--- config.mk ---
export PLATFORM = ihp-sg13g2
export DESIGN_NAME = rgmii_frame_rx
export DESIGN_NICKNAME = d
export VERILOG_FILES = /design/src/rtl/rgmii_pkg.sv /design/src/rtl/rgmii_ddr_in.sv /design/src/rtl/rgmii_frame_rx.sv
export SDC_FILE = /design/constraint.sdc
export NUM_CORES = 1
export LEC_CHECK = 0
export ABC_CLOCK_PERIOD_IN_PS = 1600
export BUFFER_PORTS_ARGS = -buffer_cell sg13g2_buf_1
export CAP_MARGIN = 20
export CORE_MARGIN = 25
export CORE_UTILIZATION = 45
export DETAILED_ROUTE_END_ITERATION = 6
export PLACE_DENSITY = 0.67
export SLEW_MARGIN = 0
export SYNTH_ARGS = -nofsm -noshare
export SYNTH_HDL_FRONTEND = slang
export SYNTH_SLANG_ARGS = --single-unit
--- constraint.sdc ---
create_clock -name clk125 -period 1.6 [get_ports clk125]
set_input_delay 0.32 -clock clk125 [delete_from_list [all_inputs] [get_ports clk125]]
set_output_delay 0.32 -clock clk125 [all_outputs]
set_load 0.01 [all_outputs]
--- src/rtl/rgmii_pkg.sv ---
// Shared RGMII receive definitions: FSM states, framing constants and the
// byte-wide reflected CRC-32 step.
package rgmii_pkg;

  typedef enum logic [2:0] {IDLE, PRE, HDR, PAY, FCS, DROP} state_t;

  localparam logic [7:0]  PREAMBLE    = 8'h55;
  localparam logic [7:0]  SFD         = 8'hd5;
  localparam logic [31:0] CRC_POLY    = 32'hedb88320;
  localparam logic [31:0] CRC_RESIDUE = 32'hdebb20e3;

  function automatic logic [31:0] crc32_byte(input logic [31:0] crc, input logic [7:0] data);
    logic [31:0] c;
    c = crc ^ {24'h0, data};
    for (int i = 0; i < 8; i++) c = c[0] ? ((c >> 1) ^ CRC_POLY) : (c >> 1);
    return c;
  endfunction

endpackage

--- src/rtl/rgmii_ddr_in.sv ---
// RGMII DDR capture: rebuilds one byte per clock with its valid and line-error flags.
module rgmii_ddr_in
  import rgmii_pkg::*;
(
  input  logic       clk,
  input  logic       rst_n,
  input  logic       rxctl,
  input  logic [3:0] rxd,
  output logic [7:0] data,
  output logic       bv,
  output logic       er
);

  logic [3:0] lo, hi;
  logic       dv, ctl_n;

  always_ff @(posedge clk or negedge rst_n) begin
    if (!rst_n) begin
      lo <= '0;
      dv <= 1'b0;
    end else begin
      lo <= rxd;
      dv <= rxctl;
    end
  end

  always_ff @(negedge clk or negedge rst_n) begin
    if (!rst_n) begin
      hi    <= '0;
      ctl_n <= 1'b0;
    end else begin
      hi    <= rxd;
      ctl_n <= rxctl;
    end
  end

  // Falling-edge half joins the rising-edge half one clock later
  always_ff @(posedge clk or negedge rst_n) begin
    if (!rst_n) begin
      data <= '0;
      bv   <= 1'b0;
      er   <= 1'b0;
    end else begin
      data <= {hi, lo};
      bv   <= dv;
      er   <= dv ^ ctl_n;
    end
  end

endmodule

--- src/rtl/rgmii_frame_rx.sv ---
// RGMII frame receiver: header filter, payload write into a two-bank buffer,
// FCS check, and publish of the bank holding the last good frame.
module rgmii_frame_rx
  import rgmii_pkg::*;
#(
  parameter logic [47:0] MAC_ADDR    = 48'h0088_dab8_bf08,
  parameter logic [15:0] ETHERTYPE   = 16'h1919,
  parameter int          PAYLOAD_LEN = 1024,
  parameter int          AW          = 10
) (
  input  logic          clk125,
  input  logic          rst_n,
  input  logic          rxctl,
  input  logic [3:0]    rxd,
  output logic          wr_en,
  output logic [AW:0]   wr_ad,
  output logic [7:0]    wr_data,
  output logic          idx,
  output logic [15:0]   seq,
  output logic          frame_ok,
  output logic          frame_err,
  output logic [15:0]   err_cnt
);

  localparam int BW = AW + 1;
  localparam logic [BW-1:0] HDR_LAST  = BW'(15);
  localparam logic [BW-1:0] PAY_LAST  = BW'(PAYLOAD_LEN + 15);
  localparam logic [BW-1:0] FRAME_LEN = BW'(PAYLOAD_LEN + 20);

  logic [7:0]    data;
  logic          bv, er;
  state_t        state, state_nxt;
  logic [BW-1:0] bcnt;
  logic [31:0]   crc;
  logic [15:0]   shadow;
  logic          wbank;
  logic [AW-1:0] off;
  logic          take, frame_end, drop_end, hdr_bad, good, bad, sfd;

  rgmii_ddr_in u_ddr (
    .clk   (clk125),
    .rst_n (rst_n),
    .rxctl (rxctl),
    .rxd   (rxd),
    .data  (data),
    .bv    (bv),
    .er    (er)
  );

  assign off  = AW'(bcnt - BW'(16));
  assign sfd  = (state == PRE) && bv && (data == SFD);
  assign good = frame_end && (bcnt == FRAME_LEN) && (crc == CRC_RESIDUE);
  assign bad  = drop_end || (frame_end && !good);

  always_comb begin
    hdr_bad = 1'b0;
    if (state == HDR) begin
      if (bcnt < BW'(6))        hdr_bad = data != 8'(MAC_ADDR >> {bcnt[2:0], 3'b000});
      else if (bcnt == BW'(12)) hdr_bad = data != ETHERTYPE[15:8];
      else if (bcnt == BW'(13)) hdr_bad = data != ETHERTYPE[7:0];
    end
  end

  always_ff @(posedge clk125 or negedge rst_n) begin
    if (!rst_n) state <= IDLE;
    else        state <= state_nxt;
  end

  always_comb begin
    state_nxt = state;
    take      = 1'b0;
    frame_end = 1'b0;
    drop_end  = 1'b0;
    case (state)
      IDLE: if (bv && data == PREAMBLE) state_nxt = PRE;
      PRE: begin
        if (!bv)                    state_nxt = IDLE;
        else if (data == SFD)       state_nxt = HDR;
        else if (data != PREAMBLE)  state_nxt = IDLE;
      end
      HDR, PAY, FCS: begin
        if (!bv) begin
          state_nxt = IDLE;
          frame_end = 1'b1;
        end else if (er || hdr_bad || bcnt == FRAME_LEN) begin
          state_nxt = DROP;
        end else begin
          take = 1'b1;
          if (state == HDR && bcnt == HDR_LAST) state_nxt = PAY;
          if (state == PAY && bcnt == PAY_LAST) state_nxt = FCS;
        end
      end
      DROP: begin
        if (!bv) begin
          state_nxt = IDLE;
          drop_end  = 1'b1;
        end
      end
      default: state_nxt = IDLE;
    endcase
  end

  always_ff @(posedge clk125 or negedge rst_n) begin
    if (!rst_n) begin
      bcnt      <= '0;
      crc       <= 32'hffff_ffff;
      shadow    <= '0;
      wbank     <= 1'b1;
      wr_en     <= 1'b0;
      wr_ad     <= '0;
      wr_data   <= '0;
      idx       <= 1'b0;
      seq       <= '0;
      frame_ok  <= 1'b0;
      frame_err <= 1'b0;
      err_cnt   <= '0;
    end else begin
      if (sfd) begin
        bcnt <= '0;
        crc  <= 32'hffff_ffff;
      end else if (take) begin
        bcnt <= bcnt + BW'(1);
        crc  <= crc32_byte(crc, data);
        if (bcnt == BW'(14)) shadow[7:0]  <= data;
        if (bcnt == BW'(15)) shadow[15:8] <= data;
      end
      wr_en <= take && (state == PAY);
      if (take && state == PAY) begin
        wr_ad   <= {wbank, off};
        wr_data <= data;
      end
      frame_ok  <= good;
      frame_err <= bad;
      // Only a good frame flips banks, so a bad one is overwritten by the next
      if (good) begin
        idx   <= wbank;
        wbank <= ~wbank;
        seq   <= shadow;
      end
      if (bad && err_cnt != 16'hffff) err_cnt <= err_cnt + 16'd1;
    end
  end

endmodule
--- ihp-sg13g2_excerpts/config.mk ---
# Excerpt of ihp-sg13g2/config.mk
# The design's config.mk overrides what is set with ?=.
export DONT_USE_CELLS += \
sg13g2_lgcp_1 \
sg13g2_sighold \
sg13g2_slgcp_1 \
sg13g2_dfrbp_2
export CORE_MARGIN ?= 17.5
export PLACE_DENSITY ?= 0.65
export MIN_ROUTING_LAYER    ?= Metal2
export MAX_ROUTING_LAYER    ?= Metal5
--- ihp-sg13g2_excerpts/tech.lef ---
# Excerpt of ihp-sg13g2/lef/sg13g2_tech.lef
LAYER Metal1
  TYPE ROUTING ;
  DIRECTION HORIZONTAL ;
  PITCH 0.42 ;
  WIDTH 0.16 ;
END Metal1
LAYER Metal2
  TYPE ROUTING ;
  DIRECTION VERTICAL ;
  PITCH 0.48 ;
  WIDTH 0.20 ;
END Metal2
LAYER Metal3
  TYPE ROUTING ;
  DIRECTION HORIZONTAL ;
  PITCH 0.42 ;
  WIDTH 0.20 ;
END Metal3
LAYER Metal4
  TYPE ROUTING ;
  DIRECTION VERTICAL ;
  PITCH 0.48 ;
  WIDTH 0.20 ;
END Metal4
LAYER Metal5
  TYPE ROUTING ;
  DIRECTION HORIZONTAL ;
  PITCH 0.42 ;
  WIDTH 0.20 ;
END Metal5
# Excerpt of ihp-sg13g2/lef/sg13g2_stdcell.lef
SITE CoreSite
  CLASS CORE ;
  SIZE 0.48 BY 3.78 ;
END CoreSite
--- ihp-sg13g2_excerpts/setRC.tcl ---
# Excerpt of ihp-sg13g2/setRC.tcl
# kohm/um and pF/um, for estimates until the routed wires are extracted.
set_layer_rc -layer Metal2 -resistance 2.53519E-03 -capacitance 1.69121E-04
set_layer_rc -layer Metal3 -resistance 1.54329E-03 -capacitance 1.82832E-04
set_layer_rc -layer Metal4 -resistance 6.31424E-04 -capacitance 1.66454E-04
set_layer_rc -layer Metal5 -resistance 6.84051E-04 -capacitance 8.57431E-05
set_wire_rc -signal -resistance 2.07259E-03 -capacitance 1.73072E-04
set_wire_rc -clock -resistance 2.48603E-03 -capacitance 1.44812E-04
--- ihp-sg13g2_excerpts/cells.lib ---
/* An excerpt, not the whole library; the values are those that the flow read. It holds, for a
   selection of cell families, the type with the most instances after synthesis (run 1). Everything
   else is left out. */
/* ihp-sg13g2/lib/sg13g2_stdcell_typ_1p20V_25C.lib */
library (sg13g2_stdcell_typ_1p20V_25C) {
  delay_model : table_lookup;
  capacitive_load_unit (1,pf);
  leakage_power_unit : "1pW";
  time_unit : "1ns";
  voltage_unit : "1V";
  nom_temperature : 25;
  nom_voltage : 1.2;
  operating_conditions (sg13g2_stdcell_typ_1p20V_25C) {
    process : 1;
    temperature : 25;
    voltage : 1.2;
  }
  cell (sg13g2_and2_1) {
    area : 9.072;
    cell_leakage_power : 137.61;
    pin (X) {
      direction : "output";
      function : "(A*B)";
      max_capacitance : 0.3;
    }
    pin (A) {
      direction : "input";
      capacitance : 0.00254256;
      rise_capacitance : 0.00254437;
      fall_capacitance : 0.00254074;
    }
    pin (B) {
      direction : "input";
      capacitance : 0.00253612;
      rise_capacitance : 0.0025895;
      fall_capacitance : 0.00248274;
    }
  }
  cell (sg13g2_dfrbpq_1) {
    area : 48.9888;
    cell_leakage_power : 510.516;
    pin (Q) {
      direction : "output";
      function : "IQ";
      max_capacitance : 0.3;
    }
    pin (CLK) {
      direction : "input";
      capacitance : 0.00276968;
      rise_capacitance : 0.00296935;
      fall_capacitance : 0.00253673;
    }
    pin (D) {
      direction : "input";
      capacitance : 0.00141962;
      rise_capacitance : 0.00140953;
      fall_capacitance : 0.00142972;
    }
    pin (RESET_B) {
      direction : "input";
      capacitance : 0.00508666;
      rise_capacitance : 0.00509659;
      fall_capacitance : 0.00507838;
    }
    ff (IQ,IQN) {
      clear : "RESET_B'";
      clocked_on : "CLK";
      next_state : "D";
    }
  }
  cell (sg13g2_mux2_1) {
    area : 18.144;
    cell_leakage_power : 246.339;
    pin (X) {
      direction : "output";
      function : "(!S*A0)+(S*A1)";
      max_capacitance : 0.3;
    }
    pin (A0) {
      direction : "input";
      capacitance : 0.00278055;
      rise_capacitance : 0.00282301;
      fall_capacitance : 0.00273808;
    }
    pin (A1) {
      direction : "input";
      capacitance : 0.00288461;
      rise_capacitance : 0.0029269;
      fall_capacitance : 0.00284232;
    }
    pin (S) {
      direction : "input";
      capacitance : 0.00505031;
      rise_capacitance : 0.00509659;
      fall_capacitance : 0.00500403;
    }
  }
  cell (sg13g2_nor2_1) {
    area : 7.2576;
    cell_leakage_power : 82.9235;
    pin (Y) {
      direction : "output";
      function : "!(A+B)";
      max_capacitance : 0.3;
    }
    pin (A) {
      direction : "input";
      capacitance : 0.00304068;
      rise_capacitance : 0.00301218;
      fall_capacitance : 0.00306918;
    }
    pin (B) {
      direction : "input";
      capacitance : 0.00291906;
      rise_capacitance : 0.00299277;
      fall_capacitance : 0.00284534;
    }
  }
  cell (sg13g2_xnor2_1) {
    area : 14.5152;
    cell_leakage_power : 194.767;
    pin (Y) {
      direction : "output";
      function : "!(A^B)";
      max_capacitance : 0.3;
    }
    pin (A) {
      direction : "input";
      capacitance : 0.00562179;
      rise_capacitance : 0.00565498;
      fall_capacitance : 0.0055886;
    }
    pin (B) {
      direction : "input";
      capacitance : 0.00508831;
      rise_capacitance : 0.00510961;
      fall_capacitance : 0.00506701;
    }
  }
}
# Cells and area after synthesis (run 1), for the excerpt's cell types
# synth_cells_by_type
cell	count	area_um2
dfrbpq_1	138	6760.5
mux2_1	77	1397.1
xnor2_1	70	1016.1
and2_1	32	290.3
nor2_1	28	203.2
other types (27)	272	2844.9
total	617	12512.0

==> flow_summary_export.csv, run 1 <==
group,metric,value,unit
status,status,"finished, violations left",
status,violations,"max-fanout violations",
critical_path,critPathKind,"reg -> reg",
clock_tree,numCtsBuffers,49,
pwr,power_leakage,845.6,nW
logic_synthesis,netlist_area,12510,um2
global_route,grt_pass1_vias,5423,
final_layout,design_area,15100,um2
critical_path,r2r_slack,50,ps
job,drv_cap,0,
drt,first_pass_iters,5,
place,gp_congestion,0.5156,
sta,finalWorstSetupSlack,50.13,ps
final_layout,fin_util,0.5593,
critical_path,worst-path-max-fanout,8,
critical_path,rr_worst_depth,7,
critical_path,max_stage_delay,260,ps
floorplanning,coreArea,26990,um2
floorplanning,taps,0,
logic_synthesis,synth_nets,624,
logic_synthesis,yosys_most_used_dff,"dfrbpq_1",
critical_path,cp_data_required_time,1850,ps
drt,vias,5057,
worst_hold_path,hp-start,"rxd[2]",
critical_path,critPathLaunch,"u_ddr.data[4]$_DFF_PN0_",
final_layout,fin_nets,813,
final_layout,antenna-diode-count,0,
clock_tree,clk_pin_slew_worst_paths,30,ps
critical_path,critPathArrivalTime,1800,ps
sta,whs,42.34,ps
sta,fin_crit,1550,ps
floorplanning,num_rows,43,
floorplanning,fp.dieW,216.7,um
place,pre_cts_slack,-27.32,ps
drt,drt_iter0_drc,230,
final_layout,syn_to_final_growth,20.66,%
logic_synthesis,ys_seq_elements,138,
critical_path,worstReg2RegStart,"u_ddr.data[4]$_DFF_PN0_",
floorplanning,pin_count,62,
worst_hold_path,holdPathStages,1,
global_route,grt_pass1_wl,36920,um
place,dp_hpwl,17330,um
clock_tree,clock_sinks,138,
global_route,grt_max_degree,17,
place,io_buffers,61,
sta,slew_violations,0,
clock_tree,htreeDepth,5,
floorplanning,initial_core_util,0.4635,
critical_path,crit_end,"shadow[10]$_DFFE_PN0P_",
floorplanning,die_area,46980,um2
pwr,power,9.261,mW
drt,routed_wl,23250,um
logic_synthesis,synth_cells,617,
drt,antenna_left,0,
final_layout,drive_gt1_frac,0.1216,
critical_path,crit_path_top_delay_cell,"dfrbpq_1",
drt,drcViolationCount,0,
logic_synthesis,synth.avg_cell_area,20.28,um2
sta,drv_fanout,1,
place,placedCellCount,738,
sta,fmax,0.6452,GHz
drt,vias_per_cell,6.213,
drt,avgRoutedWirePerCell,28.57,um
global_route,antenna_found_initial,0,
critical_path,critPathCaptureType,"register",
global_route,grt-ovfl-total,0,
critical_path,critPathMostFrequentCell,"nand4_1",
sta,finalCritPeriodShare,0.9687,
clock_tree,worstSkewPairLatency,380,ps
global_route,track_usage,0.06671,
critical_path,path_cells,"nor2b_1 -> nand4_1 -> and3_1 -> nor2_1 -> nand4_1 -> buf_4 -> mux2_2",
logic_synthesis,ys_seq_area_frac,0.5403,
sta,worst_pin_slew,328.4,ps
sta,setup_violations,0,
logic_synthesis,synth_warnings,1,
sta,clock_skew,20.42,ps
clock_tree,cts_buffer_depth,3,
place,dpl_cell_area,13340,um2
pwr,p_per_area,613.4,nW/um2
critical_path,crit-reg2reg-capture,"shadow[10]$_DFFE_PN0P_",
pwr,peakVddDrop,0.006789,V
final_layout,final_cells,814,
sta,tns,0,ps
critical_path,startpoint_type,"register",
clock_tree,cts_hold_buf,0,
clock_tree,cts_root_buf,"buf_8",
sta,finalHoldViolCount,0,
sta,relSlewSlack,0.8690,
logic_synthesis,ys_types,32,
clock_tree,cts_tree,"done",
final_layout,fill_cells,1422,
floorplanning,fp.dieH,216.7,um
worst_hold_path,holdCritPathClass,"in -> reg",
## layout by cell type, fill, tap and decap left out, types with 16 or more instances in the layout
cell type / n
xor2_1: 29
nand2_1: 26
nor2_1: 28
o21ai_1: 19
nand4_1: 20
buf_2: 24
and2_1: 32
xnor2_1: 70
buf_16: 16
buf_8: 39
mux2_1: 77
dfrbpq_1: 133
inv_1: 37
nor4_1: 18
buf_1: 145
## state kept, by name, indices dropped and copies added (netlist names)
register and count:
bcnt 11, crc 32, err_cnt 16, frame_err 1
frame_ok 1, idx 1, seq 16, shadow 16
state 3, u_ddr.bv 1, u_ddr.ctl_n 1, u_ddr.data 8
u_ddr.dv 1, u_ddr.er 1, u_ddr.hi 4, u_ddr.lo 4
wbank 1, wr_ad 11, wr_data 8, wr_en 1
## Yosys cell counts, types with 2 or more instances
master	count	area (um2)
buf_4	5	72.58
nor3_1	11	99.79
and3_1	3	38.10
nor2_1	28	203.2
a22oi_1	2	21.70
xor2_1	29	420.9
o21ai_1	19	172.4
mux2_2	4	79.83
or4_1	3	43.55
nand3b_1	4	50.80
or3_1	4	50.80
nor2b_1	9	81.65
nand4_1	20	217.7
xnor2_1	70	1016
nand3_1	10	90.72
a221oi_1	3	43.55
buf_2	20	181.4
nand2_1	26	188.7
mux2_1	77	1397
nor4_2	2	43.55
buf_1	15	108.9
nor4_1	19	206.8
and2_1	32	290.3
buf_8	4	94.35
a21oi_1	13	117.9
inv_1	23	125.2
a21o_1	5	63.50
and4_1	4	58.06
nand2b_1	13	117.9
dfrbpq_1	138	6760
## repair_timing
item	4_1_cts	5_1_grt
pin swaps	0	11
endpoints found under the hold margin	0	0
gates resized for setup	2	19
setup endpoints to repair	22	87
gates cloned	0	0
setup buffers	0	13
## worst max-delay path: cells and delay by family, from the launching register on
kind          cells  cell delay (ps)
simple gates      5              860
flops             1              260
buf+inv           1              160
mux               1              150
## kinds of logic after synthesis
group / after synthesis / share of synthesized area
simple gates: 189 / 0.1431
xor+xnor: 99 / 0.1148
compound gates: 42 / 0.03349
flops: 138 / 0.5403
buf+inv: 68 / 0.05017
mux: 81 / 0.1180
## per-layer routing
metal   wire length, um  up-vias  GRT usage  share of wire
Metal1                -     2613          -              -
Metal2            12440     2327     0.1662           0.53
Metal3            10140      114     0.1065           0.44
Metal4              673        3  0.0003681          0.029
Metal5                7        -          0        0.00030
## power by group
part / internal, mW / switching [mW] / total (mW)
combinational: 0.126 / 0.186 / 0.312
sequential: 4.68 / 0.0202 / 4.70
clock: 2.99 / 1.26 / 4.25
## worst min path at each step
| stage | to | slack [ps] |
|---|---|---|
| global route | u_ddr.lo[2]$_DFF_PN0_ | 5 |
| global placement | u_ddr.data[1]$_DFF_PN0_ | 190 |
| CTS | u_ddr.lo[2]$_DFF_PN0_ | 20 |
| detailed placement | u_ddr.data[1]$_DFF_PN0_ | 190 |
| floorplan | u_ddr.data[0]$_DFF_PN0_ | 180 |
| finish | u_ddr.lo[2]$_DFF_PN0_ | 40 |
## area by class of cell
type                    instances  area, um2  area share
clock buffers                  49       1504     0.09963
clock inverters                15      81.65    0.005408
inverters                      22      119.8    0.007932
multi-input cells             411       5153      0.3413
flip-flops and latches        138       6770      0.4484
repair buffers                179       1470     0.09734
Power figures use the tool's default switching activity.
==> inputs of run 2 (changes only) <==
Settings changed: CORE_UTILIZATION 45 to 54, PLACE_DENSITY 0.67 to 0.79.
==> flow_summary_export.csv, run 2 (synthesis results as in run 1) <==
group,metric,value,unit
status,status,"finished, violations left",
status,violations,"max-fanout violations",
final_layout,fin_util,0.6872,
drt,wl_metal3,10330,um
sta,clock_skew,22.39,ps
job,drv_cap,0,
floorplanning,taps,0,
pwr,peakVddDrop,0.01477,V
pwr,p_comb_frac,0.034,
clock_tree,clk_pin_slew_worst_paths,30,ps
floorplanning,coreArea,22360,um2
drt,vias,5247,
global_route,track_usage,0.07666,
clock_tree,numCtsBuffers,49,
floorplanning,fp.dieH,202.2,um
final_layout,mostFrequentLayoutCells,"buf_1, dfrbpq_1, mux2_1, xnor2_1",
place,dp_hpwl,17680,um
drt,vias_per_cell,6.337,
global_route,grt_pass1_wl,37030,um
global_route,antenna_found_initial,0,
critical_path,critPathCaptureType,"register",
sta,finalCritPeriodShare,0.9915,
floorplanning,pin_count,62,
sta,fin_crit,1586,ps
sta,relSlewSlack,0.8454,
sta,fmax,0.6303,GHz
pwr,p_per_area,603.7,nW/um2
sta,setup_violations,0,
final_layout,antenna-diode-count,0,
final_layout,final_common_cell,"buf_1",
drt,drcViolationCount,0,
clock_tree,cts_tree,"done",
final_layout,fill_cells,945,
final_layout,top_register,"crc",
clock_tree,cts_root_buf,"buf_8",
floorplanning,die_area,40890,um2
sta,grt_setup_unrepaired,"yes",
drt,routed_wl,23830,um
critical_path,worst-path-max-fanout,8,
critical_path,critPathKind,"reg -> reg",
critical_path,critPathArrivalTime,1800,ps
global_route,grt_max_degree,17,
pwr,p_clk_frac,0.460,
drt,drt_iter0_drc,406,
clock_tree,cts_buffer_depth,3,
drt,avgRoutedWirePerCell,28.78,um
global_route,grt_pass1_vias,5446,
final_layout,syn_to_final_growth,22.81,%
floorplanning,initial_core_util,0.5596,
sta,slew_violations,0,
sta,finalHoldViolCount,0,
floorplanning,num_rows,39,
final_layout,largest_reg_flops,32,
pwr,power_leakage,565.6,nW
sta,worst_pin_slew,387.5,ps
pwr,swShare,0.1591,
pwr,internal_power,7.800,mW
pwr,pwr-share-seq,0.506,
clock_tree,worstSkewPairLatency,390,ps
final_layout,drive_gt1_frac,0.1208,
clock_tree,htreeDepth,5,
sta,tns,0,ps
global_route,grt-ovfl-total,0,
floorplanning,fp.dieW,202.2,um
drt,first_pass_iters,4,
drt,wl_metal2,12410,um
place,gp_congestion,0.5326,
critical_path,startpoint_type,"register",
drt,dr_wl_metal4,1089,um
drt,antenna_left,0,
sta,drv_fanout,1,
final_layout,fin_nets,826,
place,io_buffers,61,
pwr,p_switching,1.476,mW
clock_tree,cts_hold_buf,0,
sta,whs,44.09,ps
critical_path,cp_data_required_time,1810,ps
clock_tree,clock_sinks,138,
final_layout,multi_input_area,5207,um2
final_layout,regArea,6768,um2
worst_hold_path,holdCritPathClass,"in -> reg",
-- run 2: cell types whose count changed in the layout (fill, tap and decap cells not counted), moves of 2 or more --
cell / change
buf_16: +4
buf_2: -7
nor4_2: +3
nor3_2: +3
nor4_1: -3
buf_1: +18
buf_8: -2
nor3_1: -3
-- run 2: routing by layer --
layer   track usage  share of wire  vias to the layer above
Metal1            -              -                     2621
Metal2       0.1920           0.52                     2450
Metal3       0.1203           0.43                      176
Metal4     0.002112          0.046                        0
Metal5            0              0                        -
-- run 2: final timing paths --
check                                 startpoint  depth (start not counted)  slack [ps]                 endpoint
setup / recovery             bcnt[9]$_DFFE_PN0P_                          7          10     state[2]$_DFFE_PN0P_
hold / removal                            rxd[3]                          1          40    u_ddr.lo[3]$_DFF_PN0_
setup reg to reg             bcnt[9]$_DFFE_PN0P_                          7          10     state[2]$_DFFE_PN0P_
hold reg to reg            u_ddr.lo[1]$_DFF_PN0_                          0         190  u_ddr.data[1]$_DFF_PN0_
max in group asynchronous                  rst_n                          5         420    shadow[8]$_DFFE_PN0P_
min in group asynchronous                  rst_n                          1         320    u_ddr.lo[3]$_DFF_PN0_
-- run 2: timing repair --
item | 4_1_cts | 5_1_grt
endpoints found under the setup margin | 77 | 71
setup buffers | 9 | 10
gates resized for setup | 5 | 22
pin swaps | 5 | 16
-- run 2: worst max-delay path: stages (launching register included) --
cell and delay [ps]:
dfrbpq_1 220, or3_1 200, nor4_2 240, nand3_1 210, buf_2 170, nand2_1 130
a21oi_2 80, a221oi_1 170
-- run 2: power groups by stage --
stage               logic (mW)  clock network [mW]  registers (mW)
floorplan                0.195              0.0157            4.73
global placement         0.301              0.0157            4.73
detailed placement       0.307              0.0157            4.73
CTS                      0.311                4.29            4.69
global route             0.348                4.48            4.69
finish                   0.318                4.27            4.69
-- run 2: stage by stage --
| step | total power [mW] | setup WS (ps) | cell area [um2] | cells |
|---|---|---|---|---|
| floorplan | 4.936 | 33.82 | 12520 | 617 |
| global placement | 5.044 | -54.27 | 13410 | 745 |
| detailed placement | 5.051 | -124.9 | 13410 | 745 |
| CTS | 9.296 | 5.810 | 15120 | 818 |
| global route | 9.522 | -86.12 | 15370 | 828 |
| finish | 9.277 | 13.54 | 15370 | 828 |
-- run 2: layout make-up --
cell class	count	area share
timing repair buffer	192	0.1092
sequential	138	0.4404
clock inverter	15	0.005313
clock buffer	50	0.09836
inverter	22	0.007793
multi-input combinational	411	0.3389
==> inputs of run 3 (changes only) <==
Settings changed: ABC_AREA set to 1, CORE_UTILIZATION 54 to 53, PLACE_DENSITY 0.79 to 0.78.
==> flow_summary_export.csv, run 3 <==
group,metric,value,unit
status,status,"finished, violations left",
status,violations,"max-fanout violations, negative setup slack",
drt,dr_wl_metal4,1417,um
final_layout,drive_gt1_frac,0.2011,
pwr,internal_power,8.503,mW
global_route,antenna_found_initial,0,
clock_tree,clock_sinks,138,
global_route,grt-ovfl-total,0,
sta,relSlewSlack,0.8543,
pwr,p_clk_frac,0.399,
logic_synthesis,yosys-top-cells-area,"dfrbpq_1, xnor2_1, nand2_1, o21ai_1, xor2_1",
pwr,p_comb_frac,0.131,
logic_synthesis,ys_seq_area_frac,0.5564,
drt,antenna_left,0,
drt,vias_per_cell,6.138,
final_layout,syn_to_final_growth,29.83,%
pwr,power,10.68,mW
final_layout,final_common_cell,"buf_1",
sta,whs,47.30,ps
drt,avgRoutedWirePerCell,27.11,um
critical_path,cp_data_required_time,1830,ps
floorplanning,coreArea,22220,um2
drt,first_pass_iters,5,
logic_synthesis,synth.largest_area_cell,"dfrbpq_1",
logic_synthesis,ys_types,32,
sta,fmax,0.6003,GHz
sta,setup_violations,44,
logic_synthesis,netlist_area,12150,um2
final_layout,mostFrequentLayoutCells,"buf_1, dfrbpq_1, inv_1, nand2_1",
drt,wl_metal3,10460,um
drt,drcViolationCount,0,
floorplanning,fp.dieH,201.4,um
final_layout,top_register,"crc",
logic_synthesis,yosysMostFrequentCell,"dfrbpq_1",
critical_path,path_cells,"nor2_2 -> buf_1 -> nand2_2 -> nand2_2 -> nand2_2 -> nand2_2 -> nor2b_2 -> nand3_1 -> nand2_1 -> nand2_2 -> a21oi_2 -> nand2_2 -> buf_8 -> inv_8 -> nand3_1 -> buf_4 -> buf_8 -> o21ai_1",
place,io_buffers,61,
sta,grt_setup_unrepaired,"yes",
clock_tree,cts_buffer_depth,3,
sta,slew_violations,0,
sta,clock_skew,26.83,ps
floorplanning,num_rows,39,
clock_tree,cts_hold_buf,0,
logic_synthesis,ys_seq_elements,138,
critical_path,critPathMostFrequentCell,"nand2_2",
sta,drv_fanout,1,
clock_tree,worstSkewPairLatency,390,ps
final_layout,largest_reg_flops,32,
sta,fin_crit,1666,ps
critical_path,crit_path_top_delay_cell,"dfrbpq_2",
place,dpl_cell_area,13180,um2
pwr,swShare,0.2040,
drt,vias,5770,
final_layout,fill_cells,908,
logic_synthesis,synth_top_cell_area_share,0.5564,
pwr,peakVddDrop,0.01015,V
critical_path,critPathCaptureType,"register",
final_layout,antenna-diode-count,0,
critical_path,critPathKind,"reg -> reg",
drt,drt_iter0_drc,411,
pwr,p_switching,2.180,mW
clock_tree,clk_pin_slew_worst_paths,30,ps
job,drv_cap,0,
drt,routed.top_layer,"Metal5",
logic_synthesis,synthTopCellsByCount,"dfrbpq_1, nand2_1, o21ai_1, xnor2_1, inv_1",
pwr,p_per_area,677.2,nW/um2
final_layout,fin_nets,938,
place,gp_congestion,0.5163,
critical_path,max_stage_delay,230,ps
worst_hold_path,holdCritPathClass,"in -> reg",
critical_path,critPathArrivalTime,1900,ps
clock_tree,numCtsBuffers,49,
logic_synthesis,synth_nets,688,
floorplanning,pin_count,62,
place,pre_cts_slack,-142.3,ps
final_layout,fin_util,0.7100,
logic_synthesis,yosys_most_used_dff,"dfrbpq_1",
drt,routed_wl,25480,um
global_route,grt_max_degree,17,
clock_tree,htreeDepth,5,
floorplanning,die_area,40570,um2
pwr,power_leakage,543.7,nW
global_route,grt_pass1_vias,5511,
logic_synthesis,synth_warnings,1,
drt,wl_metal2,13580,um
global_route,grt_pass1_wl,36010,um
sta,finalCritPeriodShare,1.041,
critical_path,startpoint_type,"register",
global_route,track_usage,0.07700,
logic_synthesis,synth.avg_cell_area,17.84,um2
floorplanning,taps,0,
sta,finalHoldViolCount,0,
logic_synthesis,synth_cells,681,
clock_tree,cts_tree,"done",
floorplanning,initial_core_util,0.5469,
sta,finalWorstSetupSlack,-65.88,ps
clock_tree,cts_root_buf,"buf_8",
sta,worst_pin_slew,365.3,ps
critical_path,worst-path-max-fanout,8,
final_layout,design_area,15780,um2
pwr,pwr-share-seq,0.470,
floorplanning,fp.dieW,201.4,um
place,dp_hpwl,17360,um
## run 3: worst max-delay path, delay by kind of cell, from the launching register on
kind | cells | cell delay [ps]
DFF | 1 | 230
buffers and inverters | 5 | 440
and+or+nand+nor | 11 | 720
AOI/OAI and AO/OA | 2 | 170
## run 3: layer usage
layer / vias to the layer above / GRT usage
Metal1: 2840 / -
Metal2: 2687 / 0.1937
Metal3: 241 / 0.1219
Metal4: 2 / 0.0002211
Metal5: - / 0
## run 3: power groups by stage
stage	Combinational, mW	Sequential, mW	Clock (mW)
2_1_floorplan	0.947	5.01	0.0157
5_1_grt	1.50	5.03	4.46
4_1_cts	1.30	5.01	4.29
3_5_place_dp	1.27	5.04	0.0157
3_3_place_gp	1.25	5.04	0.0157
6_report	1.40	5.02	4.27
## run 3: cell type report
cell class / count / area [um2] / share of cell area
clock buffers: 50 / 1511 / 0.09580
repair buffers: 224 / 2190 / 0.1388
clock inverters: 15 / 81.65 / 0.005175
flip-flops and latches: 138 / 6770 / 0.4291
multi-input cells: 448 / 4832 / 0.3063
inverters: 65 / 391.9 / 0.02484
## run 3: worst paths after layout
kind,start,end,slack [ps],cells past startpoint
setup / recovery,bcnt[2]$_DFFE_PN0P_,shadow[13]$_DFFE_PN0P_,-70,18
hold / removal,rxctl,u_ddr.dv$_DFF_PN0_,50,1
setup reg to reg,bcnt[2]$_DFFE_PN0P_,shadow[13]$_DFFE_PN0P_,-70,18
hold reg to reg,u_ddr.lo[1]$_DFF_PN0_,u_ddr.data[1]$_DFF_PN0_,190,0
max in group asynchronous,rst_n,crc[2]$_DFFE_PN1P_,410,5
min in group asynchronous,rst_n,crc[12]$_DFFE_PN1P_,480,2
## run 3: cell families (layout without fill, tap and decap cells)
family / count (synthesis) / count (layout) / synth area share
multiplexers: 16 / 16 / 0.02389
AND/OR/NAND/NOR: 236 / 236 / 0.1644
flip-flops: 138 / 138 / 0.5564
XOR/XNOR: 95 / 95 / 0.1135
buffers and inverters: 95 / 354 / 0.06510
AO/OA/AOI/OAI: 101 / 101 / 0.07675
## run 3: per-stage QoR
| stage | setup TNS (ps) | std cells |
|---|---|---|
| 3_3_place_gp | -917.6 | 834 |
| 3_5_place_dp | -7497 | 834 |
| 6_report | -1188 | 940 |
| 5_1_grt | -10250 | 940 |
| 4_1_cts | -2.685 | 907 |
| 2_1_floorplan | 0 | 681 |
## run 3: what timing repair did
| item | CTS | global route |
|---|---|---|
| gates resized for setup | 17 | 102 |
| endpoints found under the hold margin | 0 | 0 |
| setup buffers | 9 | 33 |
| pin swaps | 6 | 33 |
| endpoints found under the setup margin | 109 | 114 |
